==> src/rtl/handler_arb_pkg.sv <==
// Shared types and constants for the handler port arbiter.
package handler_arb_pkg;

    typedef enum logic [1:0] {
        ST_IDLE  = 2'd0,
        ST_RUN   = 2'd1,
        ST_CLEAR = 2'd2
    } harb_state_e;

    localparam int HARB_NUM_CH_DEF = 4;

    // Packed metadata layout, LSB first: id, rows, cols, name
    localparam int META_ID_LSB   = 0;
    localparam int META_ID_W     = 8;
    localparam int META_ROWS_LSB = META_ID_LSB + META_ID_W;
    localparam int META_ROWS_W   = 16;
    localparam int META_COLS_LSB = META_ROWS_LSB + META_ROWS_W;
    localparam int META_COLS_W   = 16;
    localparam int META_NAME_LSB = META_COLS_LSB + META_COLS_W;
    localparam int META_NAME_W   = 48;
    localparam int HARB_META_W   = META_NAME_LSB + META_NAME_W;

endpackage

==> src/rtl/handler_arb_watchdog.sv <==
// Idle-run watchdog: counts enabled cycles, restarts on clear, flags expiry at the limit.
module handler_arb_watchdog #(
    parameter int  TIMEOUT_CYCLES = 1000000,
    localparam int CW             = $clog2(TIMEOUT_CYCLES + 1)
) (
    input  logic clk,
    input  logic rst_n,
    input  logic clear,
    input  logic enable,
    output logic expire
);

    logic [CW-1:0] cnt_q;

    always_ff @(posedge clk or negedge rst_n) begin
        if (!rst_n)
            cnt_q <= '0;
        else if (clear)
            cnt_q <= '0;
        else if (enable)
            cnt_q <= cnt_q + CW'(1);
    end

    // Fires on the last allowed cycle so the FSM leaves RUN at exactly the limit
    assign expire = enable && !clear && (cnt_q == CW'(TIMEOUT_CYCLES - 1));

endmodule

==> src/rtl/handler_port_arbiter.sv <==
// Routes one handler channel (picked by a one-hot start) to storage and input buffer.
// Optional RUN watchdog with sticky timeout: define HANDLER_ARB_WATCHDOG_EN.
module handler_port_arbiter
    import handler_arb_pkg::*;
#(
    parameter int  NUM_CH         = HARB_NUM_CH_DEF,
    parameter int  DATA_WIDTH     = 32,
    parameter int  META_WIDTH     = HARB_META_W,
    parameter int  ADDR_WIDTH     = 14,
    parameter int  BUF_ADDR_WIDTH = 11,
    parameter int  TIMEOUT_CYCLES = 1000000,
    localparam int CH_W           = $clog2(NUM_CH)
) (
    input  logic                                     clk,
    input  logic                                     rst_n,
    input  logic [NUM_CH-1:0]                        mode_sel,
    input  logic                                     start,
    output logic [NUM_CH-1:0]                        ch_start,
    input  logic [NUM_CH-1:0]                        ch_busy,
    input  logic [NUM_CH-1:0]                        ch_done,
    input  logic [NUM_CH-1:0]                        ch_error,
    input  logic [NUM_CH-1:0]                        ch_write_request,
    input  logic [NUM_CH-1:0]                        ch_data_valid,
    input  logic [NUM_CH-1:0][DATA_WIDTH-1:0]        ch_data,
    input  logic [NUM_CH-1:0][META_WIDTH-1:0]        ch_meta,
    input  logic [NUM_CH-1:0][BUF_ADDR_WIDTH-1:0]    ch_buf_rd_addr,
    input  logic [NUM_CH-1:0][ADDR_WIDTH-1:0]        ch_storage_rd_addr,
    output logic                                     write_request,
    output logic [DATA_WIDTH-1:0]                    data_in,
    output logic                                     data_valid,
    output logic [META_WIDTH-1:0]                    meta,
    output logic [BUF_ADDR_WIDTH-1:0]                buf_rd_addr,
    output logic [ADDR_WIDTH-1:0]                    storage_rd_addr,
    output logic                                     buf_clear,
    output logic                                     busy,
    output logic                                     done,
    output logic                                     error,
    output logic [CH_W-1:0]                          active_ch,
    output logic                                     timeout
);

    harb_state_e       state_q, state_d;
    logic [CH_W-1:0]   active_q, sel_idx;
    logic [NUM_CH-1:0] run_mode_q, mode_q, mode_prev_q;
    logic [1:0]        vld_pipe;
    logic              in_idle, in_run, sel_onehot, abort, wd_expire;
    logic              start_ok, err_c, done_c;
    logic              unused_busy;

    assign in_idle    = (state_q == ST_IDLE);
    assign in_run     = (state_q == ST_RUN);
    assign sel_onehot = $onehot(mode_sel);

    // Handler busy is implied by RUN, so the per-channel flags carry no extra information
    assign unused_busy = ^ch_busy;

    always_comb begin
        sel_idx = '0;
        for (int i = 0; i < NUM_CH; i++)
            if (mode_sel[i]) sel_idx = CH_W'(i);
    end

    assign abort = ch_error[active_q] || (mode_sel != run_mode_q) || wd_expire;

    always_comb begin
        state_d  = state_q;
        start_ok = 1'b0;
        err_c    = 1'b0;
        done_c   = 1'b0;
        unique case (state_q)
            ST_IDLE: begin
                if (start) begin
                    if (sel_onehot) begin
                        state_d  = ST_RUN;
                        start_ok = 1'b1;
                    end else begin
                        err_c = 1'b1;
                    end
                end
            end
            ST_RUN: begin
                if (abort) begin
                    state_d = ST_CLEAR;
                    err_c   = 1'b1;
                end else if (ch_done[active_q]) begin
                    state_d = ST_CLEAR;
                    done_c  = 1'b1;
                end
            end
            ST_CLEAR: state_d = ST_IDLE;
            default:  state_d = ST_IDLE;
        endcase
    end

    // vld_pipe keeps the idle mode-change detector quiet until two real samples exist
    always_ff @(posedge clk or negedge rst_n) begin
        if (!rst_n) begin
            state_q     <= ST_IDLE;
            active_q    <= '0;
            run_mode_q  <= '0;
            ch_start    <= '0;
            mode_q      <= '0;
            mode_prev_q <= '0;
            vld_pipe    <= '0;
        end else begin
            state_q     <= state_d;
            ch_start    <= start_ok ? mode_sel : '0;
            if (start_ok) begin
                active_q   <= sel_idx;
                run_mode_q <= mode_sel;
            end
            mode_q      <= mode_sel;
            mode_prev_q <= mode_q;
            vld_pipe    <= {vld_pipe[0], 1'b1};
        end
    end

    // IDLE decodes of live inputs are masked while reset is held
    assign error     = err_c && rst_n;
    assign done      = done_c;
    assign busy      = !in_idle;
    assign active_ch = active_q;
    assign buf_clear = (state_q == ST_CLEAR) ||
                       (in_idle && vld_pipe[1] && (mode_q != mode_prev_q));

    assign write_request   = in_run && ch_write_request[active_q];
    assign data_valid      = in_run && ch_data_valid[active_q];
    assign data_in         = in_run ? ch_data[active_q] : '0;
    assign meta            = in_run ? ch_meta[active_q] : '0;
    assign storage_rd_addr = in_run ? ch_storage_rd_addr[active_q] : '0;

    always_comb begin
        buf_rd_addr = '0;
        if (in_run)
            buf_rd_addr = ch_buf_rd_addr[active_q];
        else if (in_idle && sel_onehot && rst_n)
            buf_rd_addr = ch_buf_rd_addr[sel_idx];
    end

`ifdef HANDLER_ARB_WATCHDOG_EN
    logic wd_clear, timeout_q;

    assign wd_clear = !in_run || ch_data_valid[active_q];

    handler_arb_watchdog #(.TIMEOUT_CYCLES(TIMEOUT_CYCLES)) u_wd (
        .clk    (clk),
        .rst_n  (rst_n),
        .clear  (wd_clear),
        .enable (in_run),
        .expire (wd_expire)
    );

    always_ff @(posedge clk or negedge rst_n) begin
        if (!rst_n)
            timeout_q <= 1'b0;
        else if (start_ok)
            timeout_q <= 1'b0;
        else if (in_run && wd_expire)
            timeout_q <= 1'b1;
    end

    assign timeout = timeout_q;
`else
    logic [31:0] unused_tmo;
    assign unused_tmo = 32'(TIMEOUT_CYCLES);
    assign wd_expire  = 1'b0;
    assign timeout    = 1'b0;
`endif

endmodule

==> config.mk <==
export PLATFORM = ihp-sg13g2
export DESIGN_NAME = handler_port_arbiter
export DESIGN_NICKNAME = d
export VERILOG_FILES = /design/src/rtl/handler_arb_pkg.sv /design/src/rtl/handler_arb_watchdog.sv /design/src/rtl/handler_port_arbiter.sv
export SDC_FILE = /design/constraint.sdc
export NUM_CORES = 1
export LEC_CHECK = 0
export BUFFER_PORTS_ARGS = -buffer_cell sg13g2_buf_4
export CAP_MARGIN = 20
export CORE_AREA = 20 20 241 244
export CTS_CLUSTER_DIAMETER = 30
export DETAILED_ROUTE_END_ITERATION = 10
export DIE_AREA = 0 0 261 264
export SETUP_SLACK_MARGIN = 0.02
export SYNTH_ARGS = -nofsm -noshare
export SYNTH_HDL_FRONTEND = slang
export SYNTH_HIERARCHICAL = 1
export SYNTH_SLANG_ARGS = --single-unit
==> constraint.sdc <==
create_clock -name clk -period 1.8 [get_ports clk]
set_input_delay 0.27 -clock clk [delete_from_list [all_inputs] [get_ports clk]]
set_output_delay 0.27 -clock clk [all_outputs]
set_load 0.01 [all_outputs]
# Word-level counts from Yosys, hierarchy flattened

Index checks and enable logic that the tools add are counted.

Order comparisons: 2
Muxes and demuxes: 42
Reduce and logical (&&, ||, !) cells: 12
Equal/unequal tests: 8
Add/subtract/negate cells: 3

Operators by type and width:

| cell                                                | number |
|---|---|
| binary-select mux 88 bit (select 2 bit)             | 1 |
| two-way mux 88 bit                                  | 2 |
| binary-select mux 32 bit (select 2 bit)             | 1 |
| two-way mux 32 bit                                  | 2 |
| binary-select mux 11 bit (select 2 bit)             | 2 |
| two-way mux 11 bit                                  | 4 |
| binary-select mux 14 bit (select 2 bit)             | 1 |
| two-way mux 14 bit                                  | 2 |
| two-way mux 1 bit                                   | 14 |
| two-way mux 2 bit                                   | 6 |
| binary-select mux 1 bit (select 2 bit)              | 4 |
| != test 4 bit                                       | 2 |
| logical AND 1 bit                                   | 7 |
| < comparator 2 x 3 -> 1 bit, second input constant  | 2 |
| adder 1 x 1 -> 2 bit                                | 2 |
| two-way mux 4 bit                                   | 1 |
| one-hot mux 2 bit (2 select lines)                  | 1 |
| adder 2 x 2 -> 3 bit                                | 1 |
| equality test 3 x 1 -> 1 bit, second input constant | 1 |
| != test 3 x 1 -> 1 bit, second input constant       | 1 |
| AND reduction 3 bit                                 | 1 |
| equality test 2 x 1 -> 1 bit, second input constant | 1 |
| equality test 2 bit, second input constant          | 1 |
| logical NOT 2 bit                                   | 1 |
| other kinds (5)                                     | 6 |

Word-level logic and storage cells: 74
Register bits after elaboration: 22
Input bits: 607

# Longest topological paths before layout

Gate-level depths: netlist of the first run.

Word-level depth: 7
Gate-level depth with buffers: 6

# Worst setup path after synthesis of the first run

OpenSTA, ideal clock, no wires.

Path kind: input -> output
From: input port mode_sel[1]
To: output port buf_rd_addr[0]
Path buffers: 2
Data required time: 1.530 ns
Setup slack: 0.567 ns
Stages: 6
Arrival: 0.963 ns
Cell sequence: buf_8 > xnor2_1 > or3_2 > a21o_1 > buf_8 > o21ai_1

Word-level cells in the longest chain between the ends: 7
Elaborated cells on any way between the ends: 12

Ends and longest elaborated chain:

| what                                                                                   | RTL line                                                 | text |
|---|---|---|
| start: declaration                                                                     | handler_port_arbiter.sv:16                               | `input logic [NUM_CH-1:0] mode_sel,` |
| adder 1 x 1 -> 2 bit (implied by the code) / two-way mux 1 bit (equally long branches) | handler_port_arbiter.sv:52, handler_port_arbiter.sv:60   |  |
| adder 2 x 2 -> 3 bit (implied by the code) / two-way mux 2 bit (equally long branches) | handler_port_arbiter.sv:52, handler_port_arbiter.sv:60   |  |
| equality test 3 x 1 -> 1 bit / two-way mux 2 bit (equally long branches)               | handler_port_arbiter.sv:52, handler_port_arbiter.sv:60   |  |
| logical AND 1 bit / binary-select mux 11 bit (select 2 bit) (equally long branches)    | handler_port_arbiter.sv:136, handler_port_arbiter.sv:137 |  |
| logical AND 1 bit / two-way mux 11 bit (equally long branches)                         | handler_port_arbiter.sv:136, handler_port_arbiter.sv:137 |  |
| two-way mux 11 bit (*)                                                                 | handler_port_arbiter.sv:136                              | `else if (in_idle && sel_onehot && rst_n)` |
| two-way mux 11 bit (*)                                                                 | handler_port_arbiter.sv:134                              | `if (in_run)` |
| end: declaration                                                                       | handler_port_arbiter.sv:32                               | `output logic [BUF_ADDR_WIDTH-1:0] buf_rd_addr,` |

Mark *: on every way between the ends. The rest lies on a longest branch, timed or not. The select of a mux whose other input is x is not followed.

# Worst setup path after layout of the first run

From: register active_q[1], in the netlist active_ch[1]
To: output port meta[42]

Word-level cells in the longest chain between the ends: 3

Ends and longest elaborated chain:

| what                                     | RTL line                    | text |
|---|---|---|
| start: declaration                       | handler_port_arbiter.sv:43  | `logic [CH_W-1:0] active_q, sel_idx;` |
| start signal: assignment                 | handler_port_arbiter.sv:109 | `active_q <= sel_idx;` |
| binary-select mux 88 bit (select 2 bit)  | handler_port_arbiter.sv:129 | `assign meta = in_run ? ch_meta[active_q] : '0;` |
| two-way mux 88 bit (implied by the code) | handler_port_arbiter.sv:129 |  |
| two-way mux 88 bit                       | handler_port_arbiter.sv:129 |  |
| end: declaration                         | handler_port_arbiter.sv:31  | `output logic [META_WIDTH-1:0] meta,` |

No other way between the ends. The select of a mux whose other input is x is not followed.

==> results of run 1 <==
-- routing by layer --
layer	vias up	track usage (%)	share of wire, %
Metal1	3744	-	-
Metal4	0	0.323	1.8
Metal5	-	0	0
Metal2	3677	27.5	50
Metal3	107	20.5	48
-- logic make-up (layout without fill, tap and decap cells) --
kind of cell	after synthesis	in the layout	share of synthesized area, %
simple gates	184	184	16.4
other cells	2	2	0.144
flops	22	22	10.7
xor+xnor	9	9	1.30
mux	166	166	59.5
compound gates	39	39	3.84
buf+inv	75	887	8.08
-- state kept, by name, summed over array words and instances (netlist names) --
name and cells:
mode_q 4, active_ch 2, ch_start 4, run_mode_q 4
state_q 2, mode_prev_q 4, vld_pipe 2
-- path summary, 6_finish.rpt --
path	startpoint	end	slack, ps	cells after the start
worst max-delay path	active_ch[1]	meta[42]	180	6
worst min-delay path	vld_pipe[0]	vld_pipe[1]	200	0
worst max register to register	active_ch[0]	state_q[0]	560	5
worst min register to register	vld_pipe[0]	vld_pipe[1]	200	0
max in group asynchronous	rst_n	mode_prev_q[2]	840	4
min in group asynchronous	rst_n	ch_start[0]	550	2
-- power by group --
group,internal (mW),switching (mW),total (mW)
clock,0.208,0.121,0.331
sequential,0.725,0.0303,0.755
combinational,3.14,1.55,4.69
-- per-stage QoR --
stage               area (um^2)  total power, mW  cells  utilization (%)  setup slack, ps
finish                    21500             5.78   1309             44.4              183
global route              21500             6.01   1309             44.4             99.1
CTS                       21500             5.80   1309             44.4              166
detailed placement        21400             5.46   1302             44.2              239
global placement          21400             5.43   1302             44.2              239
floorplan                 10100             3.82    497                -              567
-- layout by cell type (no fill, tap or decap), types with 4 or more instances in the layout --
master and instances:
and2_1 140, buf_2 23, a21oi_1 12, dfrbpq_1 22, buf_4 772, buf_8 13
buf_1 65, xnor2_1 9, or2_1 12, mux2_1 16, inv_1 14, mux4_1 149
a22oi_1 11, o21ai_1 13, nand2_1 14, nor2b_1 6, nor2_1 4
-- area by class of cell --
cell class,count,area [um^2],area share (%)
multi-input combinational,398,8160,37.9
clock inverter,2,10.9,0.0506
tie,2,14.5,0.0675
timing repair buffer,868,12100,56.1
clock buffer,5,118,0.548
sequential,22,1080,5.01
inverter,12,65.3,0.304
==> impl_metrics.py, run 1 <==
metrics = {
    "run_status": {
        "outcome": "completed",
    },
    "clocking": {
        "cts_setup_buffers": 0,
        "worstSkewPairLatency_ps": 140,
        "ctsHtreeMaxLevel": 2,
        "cts_num_sinks": 22,
        "cts_root_buf": "buf_8",
        "cts_buffers": 5,
        "hold_buffers": 0,
        "clkTransAtPathRegs_ps": 30,
        "cts_resized": 0,
        "clock_path_buffers": 2,
        "cts_tree": "done",
    },
    "setup_path": {
        "critPathLaunchType": "flip-flop",
        "cp_common_cell": "buf_1",
        "cp-end-kind": "output port",
        "critPathBufInv": 4,
        "worstPathArrival_ps": 1350,
        "cp.required_ps": 1530,
        "crit_path_cell_trace": "buf_8 -> buf_1 -> buf_1 -> mux4_1 -> and2_1 -> buf_4",
        "crit_slowest_cell": "buf_1",
        "cp_top_family": "buffers and inverters",
        "max_stage_delay_ps": 270,
        "path_class": "reg -> out",
        "crit_fanout": 8,
    },
    "global_route": {
        "grtUsageTotal_pct": 11.9,
        "grt_pass1_wl_mm": 85.5,
        "grt_pass1_vias": 8512,
        "grt_max_degree": 9,
        "overflow": 0,
        "antenna_found_initial": 0,
    },
    "place": {
        "place_congestion": 0.706,
        "hpwl_mm": 61.5,
        "port_buffers": 759,
    },
    "sta": {
        "skew_ps": 2.24,
        "worstMarginPinSlew_ps": 254,
        "hold_ws_ps": 196,
        "drv_slew": 0,
        "hold_violations": 0,
        "drv_fanout": 0,
        "period_minus_slack_ps": 1620,
        "period_share_pct": 89.8,
        "rsz0062_at_grt": "false",
        "finalSetupViolCount": 0,
        "tns_ps": 0,
        "slew_headroom_pct": 89.9,
        "clock.fmax_ghz": 0.618,
    },
    "die": {
        "well_tap_count": 0,
        "coreArea_um2": 48400,
        "die_h_um": 264,
        "core.rowCount": 58,
        "chipWidth_um": 261,
        "ioPinCount": 765,
        "die_area_um2": 68900,
        "initial_core_util_pct": 20.8,
    },
    "synthesis": {
        "synthCells": 497,
        "yosys-top-cells-count": "mux4_1 (149), and2_1 (140), dfrbpq_1 (22)",
        "yosysTopAreaCell": "mux4_1",
        "ys_seq_area_share_pct": 10.7,
        "synth.area.top_cells": "mux4_1 (56%), and2_1 (13%), dfrbpq_1 (11%)",
        "synth_area_um2": 10100,
        "yosysMostFrequentCell": "mux4_1",
        "synth_nets": 1104,
        "ys.flop_type": "dfrbpq_1",
        "yosysWarnings": 3,
        "synth_cell_type_count": 27,
        "ys_seq_elements": 22,
        "syn_area_per_cell_um2": 20.2,
        "synth_top_cell_area_share_pct": 56.4,
    },
    "finish": {
        "layout-drive-gt1-share_pct": 62.0,
        "antenna_cells": 0,
        "fill_cells": 2869,
        "fin_nets": 1916,
        "syn2layout_area_growth_pct": 114,
    },
    "power": {
        "p_leak_nw": 1930,
        "peakVddDrop_v": 0.00586,
        "powerDensity_nw_per_um2": 268,
    },
    "route": {
        "drt-total-wl_mm": 65.4,
        "drc_errors": 0,
        "metal3_length_mm": 31.2,
        "metal4WireLength_mm": 1.19,
        "drt-metal2-wl_mm": 33.0,
        "drtIter0Drc": 474,
        "viasPerCell": 5.75,
        "drtPass1Iterations": 4,
        "vias": 7528,
        "wl_per_cell_um": 50.0,
        "ant_nets": 0,
    },
    "min_path": {
        "hold_class": "reg -> reg",
    },
    "run": {
        "cap_violations": 0,
    },
}
No activity file was read; power rests on OpenSTA's default activity.
==> run 2: changes to the inputs <==
--- a/config.mk
+++ b/config.mk
@@ -11,2 +11,3 @@
 export CTS_CLUSTER_DIAMETER = 30
+export CTS_CLUSTER_SIZE = 7
 export DETAILED_ROUTE_END_ITERATION = 10
==> constraint.sdc (replaced) <==
create_clock -name clk -period 1.8 [get_ports clk]
set_input_delay 0.18 -clock clk [delete_from_list [all_inputs] [get_ports clk]]
set_output_delay 0.18 -clock clk [all_outputs]
set_load 0.01 [all_outputs]
==> run 2 against run 1 <==
Core utilization fell by 0.27 points. Hold slack got worse by 41 ps. Critical endpoint is now meta[81]. Critical path type unchanged. Routed wire length fell by 0.42%. Via count fell by 0.27%. Final cell count barely moved. Register-to-register slack improved by 100 ps.
==> impl_metrics.py, run 2 (synthesized netlist as in run 1, its figures left out) <==
metrics = {
    "finish": {
        "fin_util_pct": 44.2,
        "antenna_cells": 0,
        "layout_common_cells": "buf_4 (762), mux4_1 (149), and2_1 (140), buf_1 (77), buf_2 (23)",
        "layout.cells.most_common": "buf_4",
        "fin_nets": 1915,
        "fin_area_um2": 21400,
        "layout-drive-gt1-share_pct": 61.0,
        "syn2layout_area_growth_pct": 113,
    },
    "sta": {
        "drv_fanout": 0,
        "hold_violations": 0,
        "slew_headroom_pct": 84.8,
        "finalSetupViolCount": 0,
        "drv_slew": 0,
        "clock.fmax_ghz": 0.653,
        "rsz0062_at_grt": "false",
        "worstMarginPinSlew_ps": 382,
        "fin_ws_ps": 267,
        "tns_ps": 0,
        "period_share_pct": 85.1,
        "period_minus_slack_ps": 1530,
        "skew_ps": 1.11,
    },
    "power": {
        "powerDensity_nw_per_um2": 267,
        "p_leak_nw": 1940,
        "peakVddDrop_v": 0.00599,
        "finalPower_mw": 5.71,
    },
    "place": {
        "port_buffers": 759,
        "pre_cts_slack_ps": 339,
        "hpwl_mm": 61.5,
        "placed_area_um2": 21300,
        "place_congestion": 0.707,
    },
    "clocking": {
        "clkTransAtPathRegs_ps": 30,
        "cts_buffers": 5,
        "cts_num_sinks": 22,
        "clock_path_buffers": 2,
        "ctsHtreeMaxLevel": 2,
        "worstSkewPairLatency_ps": 140,
        "hold_buffers": 0,
        "cts_resized": 0,
        "cts_setup_buffers": 0,
        "cts_root_buf": "buf_8",
        "cts_tree": "done",
    },
    "global_route": {
        "grt_pass1_vias": 8357,
        "grt_max_degree": 9,
        "antenna_found_initial": 0,
        "grtUsageTotal_pct": 11.8,
        "overflow": 0,
        "grt_pass1_wl_mm": 84.3,
    },
    "run_status": {
        "outcome": "completed",
    },
    "route": {
        "drt-total-wl_mm": 65.1,
        "viasPerCell": 5.74,
        "drc_errors": 0,
        "drtPass1Iterations": 4,
        "wl_per_cell_um": 49.8,
        "vias": 7508,
        "ant_nets": 0,
        "drtIter0Drc": 413,
    },
    "die": {
        "die_h_um": 264,
        "initial_core_util_pct": 20.8,
        "well_tap_count": 0,
        "die_area_um2": 68900,
        "core.rowCount": 58,
        "ioPinCount": 765,
        "chipWidth_um": 261,
        "coreArea_um2": 48400,
    },
    "setup_path": {
        "cp.required_ps": 1620,
        "reg2reg_to": "state_q[0]",
        "crit_path_cell_trace": "nor2b_1 -> buf_2 -> buf_1 -> buf_1 -> and2_1 -> buf_4",
        "worstReg2RegStart": "active_ch[1]",
        "ff2ff_setup_slack_ps": 660,
        "path_class": "reg -> out",
        "worstPathArrival_ps": 1350,
        "crit_slowest_cell": "dfrbpq_1",
        "max_stage_delay_ps": 220,
        "cp_common_cell": "buf_1",
        "reg2regPathDepth": 5,
        "cp-end-kind": "output port",
        "critPathLaunchType": "flip-flop",
        "crit_fanout": 8,
    },
    "run": {
        "cap_violations": 0,
    },
    "min_path": {
        "holdPathStages": 1,
        "hold_start": "mode_sel[0]",
        "holdPathEnd": "mode_q[0]",
        "hold_class": "in -> reg",
    },
}
run 2: cell count changes in the layout (fill, tap and decap cells not counted), sizes merged:
cell,before,now
buf,873,872
run 2: worst max-delay path by stage:
stage | slack [ps] | end | cells past startpoint | start
after floorplan | 710 | meta[81] | 5 | active_ch[0]
after global routing | 120 | meta[81] | 6 | state_q[0]
after detailed placement | 340 | buf_rd_addr[6] | 9 | mode_sel[2]
after global placement | 330 | buf_rd_addr[2] | 8 | mode_sel[2]
after CTS | 210 | meta[81] | 6 | state_q[0]
final | 270 | meta[81] | 6 | state_q[0]
run 2: final cells by class:
cell class,instances,area (um^2)
clock buffer,5,118
clock inverter,2,10.9
fill,2862,27000
inverter,12,65.3
multi-input combinational,398,8160
sequential,22,1080
tie,2,14.5
timing repair buffer,867,11900
run 2: metrics by stage:
stage               std cells  hold slack (ps)
floorplan                 497              184
global placement         1301              185
detailed placement       1301              186
CTS                      1308              150
global route             1308              147
finish                   1308              156
run 2: layer usage:
| metal | vias up | global-route usage [%] | wire length (um) |
|---|---|---|---|
| Metal5 | - | 0 | 0 |
| Metal4 | 0 | 0.177 | 1080 |
| Metal3 | 135 | 20.3 | 31100 |
| Metal2 | 3631 | 27.3 | 33000 |
| Metal1 | 3742 | - | - |
run 2: worst max-delay path, delay by kind of cell (launching register included):
family	cells	cell delay (ps)
buffers and inverters	4	650
flip-flops	1	220
AND/OR/NAND/NOR	2	340
run 2: report_power, final:
part / total (mW) / internal (mW) / switching [mW]
sequential: 0.751 / 0.725 / 0.0263
clock: 0.330 / 0.208 / 0.120
combinational: 4.63 / 3.08 / 1.55
total: 5.71 / 4.01 / 1.69
==> run 3: changes to the inputs <==
Settings changed: CORE_AREA 20 20 241 244 to 20 20 239 242, DIE_AREA 0 0 261 264 to 0 0 259 262.
Clock period 1.8 ns to 1.3 ns, I/O delays scaled along.
==> run 3 against run 2 <==
Sequential power grew 40%. Setup slack got worse by 200 ps. Critical path depth stayed put. Routed wire length is 1.5% higher. Die area decreased by 1.5%. Global-route usage is 0.29 points higher.
==> impl_metrics.py, run 3 (synthesized netlist as in run 1, its figures left out) <==
metrics = {
    "run": {
        "cap_violations": 0,
    },
    "global_route": {
        "overflow": 0,
        "grt_pass1_wl_mm": 85.2,
        "grtUsageTotal_pct": 12.1,
        "grt_max_degree": 9,
        "grt_pass1_vias": 8351,
        "antenna_found_initial": 0,
    },
    "power": {
        "peakVddDrop_v": 0.00903,
        "internal_power_mw": 5.91,
        "power_frac_clock_pct": 5.5,
        "powerDensity_nw_per_um2": 376,
        "p_leak_nw": 1890,
        "finalPower_mw": 8.27,
        "power_frac_comb_pct": 81.8,
        "p_sw_share_pct": 28.5,
        "seqPwrFrac_pct": 12.7,
        "p_sw_mw": 2.36,
    },
    "setup_path": {
        "reg2regPathDepth": 6,
        "critPathLaunchType": "flip-flop",
        "ff2ff_setup_slack_ps": 130,
        "crit_cells": 6,
        "crit_path_cell_trace": "buf_8 -> buf_2 -> buf_2 -> mux4_1 -> and2_1 -> buf_4",
        "critPathBufInv": 4,
        "cp.required_ps": 1170,
        "reg2reg_to": "state_q[0]",
        "cp_top_family": "buffers and inverters",
        "crit_slowest_cell": "dfrbpq_2",
        "worstPathArrival_ps": 1100,
        "worstReg2RegStart": "active_ch[0]",
        "max_stage_delay_ps": 220,
        "path_class": "reg -> out",
        "crit_fanout": 8,
        "cp-end-kind": "output port",
        "cp_common_cell": "buf_2",
    },
    "finish": {
        "layout_common_cells": "buf_4 (775), mux4_1 (149), and2_1 (139), buf_1 (48), buf_2 (27)",
        "syn2layout_area_growth_pct": 119,
        "fin_area_um2": 22000,
        "finalNonFillerCells": 1316,
        "fin_nets": 1923,
        "antenna_cells": 0,
        "layout.cells.most_common": "buf_4",
        "fin_util_pct": 46.0,
        "layout-drive-gt1-share_pct": 64.1,
    },
    "route": {
        "drc_errors": 0,
        "viasPerCell": 5.75,
        "wl_per_cell_um": 50.2,
        "drt-metal2-wl_mm": 31.8,
        "drt-total-wl_mm": 66.1,
        "metal4WireLength_mm": 1.37,
        "drtPass1Iterations": 4,
        "vias": 7561,
        "metal3_length_mm": 32.9,
        "ant_nets": 0,
        "drtIter0Drc": 380,
    },
    "sta": {
        "drv_slew": 0,
        "clock.fmax_ghz": 0.812,
        "hold_violations": 0,
        "period_share_pct": 94.7,
        "skew_ps": 3.55,
        "rsz0062_at_grt": "true",
        "drv_fanout": 0,
        "finalSetupViolCount": 0,
        "slew_headroom_pct": 89.2,
        "period_minus_slack_ps": 1230,
        "tns_ps": 0,
        "worstMarginPinSlew_ps": 270,
    },
    "clocking": {
        "hold_buffers": 0,
        "cts_num_sinks": 22,
        "cts_buffers": 5,
        "worstSkewPairLatency_ps": 140,
        "cts_tree": "done",
        "clkTransAtPathRegs_ps": 30,
        "ctsHtreeMaxLevel": 2,
        "clock_path_buffers": 2,
        "cts_root_buf": "buf_8",
    },
    "die": {
        "chipWidth_um": 259,
        "die_area_um2": 67900,
        "well_tap_count": 0,
        "coreArea_um2": 47900,
        "ioPinCount": 765,
        "core.rowCount": 58,
        "initial_core_util_pct": 21.0,
        "die_h_um": 262,
    },
    "place": {
        "place_inst": 1304,
        "port_buffers": 759,
        "hpwl_mm": 61.9,
        "place_congestion": 0.700,
        "placed_area_um2": 21500,
    },
    "min_path": {
        "hold_class": "in -> reg",
        "hold_start": "mode_sel[0]",
        "holdPathEnd": "mode_q[0]",
        "holdPathStages": 1,
    },
    "run_status": {
        "outcome": "completed",
    },
}
==> run 3: cell types whose count changed in the layout (fill, tap and decap cells not counted), sizes merged <==
cell	before	now
buf	872	880
==> run 3: worst max-delay path by stage <==
stage | to | from | slack [ps]
finish | data_in[29] | active_ch[1] | 70
global route | meta[70] | active_ch[0] | -0.9
CTS | meta[49] | active_ch[1] | 3
detailed placement | data_in[11] | state_q[0] | -8
global placement | data_in[11] | state_q[0] | -8
floorplan | meta[81] | active_ch[0] | 260
==> run 3: layout make-up <==
cell class	count	area [um^2]
fillers	2784	25900
repair buffers	875	12500
multi-input cells	398	8170
flip-flops and latches	22	1080
clock buffers	5	118
inverters	12	65.3
tie cells	2	14.5
clock inverters	2	10.9
==> run 3: power by group through the flow <==
stage | sequential [mW] | combinational [mW] | clock, mW
floorplan | 1.04 | 4.25 | 0
global placement | 1.05 | 6.48 | 0
detailed placement | 1.05 | 6.51 | 0
CTS | 1.05 | 6.62 | 0.467
global route | 1.05 | 7.05 | 0.486
finish | 1.05 | 6.76 | 0.459
==> run 3: metal layers <==
metal	GRT usage [%]	part of all wire [%]	vias to the layer above
Metal2	27.0	48	3652
Metal5	0	0.012	-
Metal4	0.126	2.1	2
Metal1	-	-	3753
Metal3	21.5	50	154
==> run 3: stage by stage <==
step	setup slack, ps	hold slack [ps]
final	68.5	104
after global routing	-0.908	97.3
after CTS	3.03	99.7
after detailed placement	-8.46	194
after global placement	-7.98	203
after floorplan	257	162
==> run 3: what timing repair did <==
| item | CTS | global route |
|---|---|---|
| endpoints found under the setup margin | 104 | 114 |
| setup buffers | 2 | 3 |
| pin swaps | 0 | 2 |
| gates resized for setup | 33 | 28 |
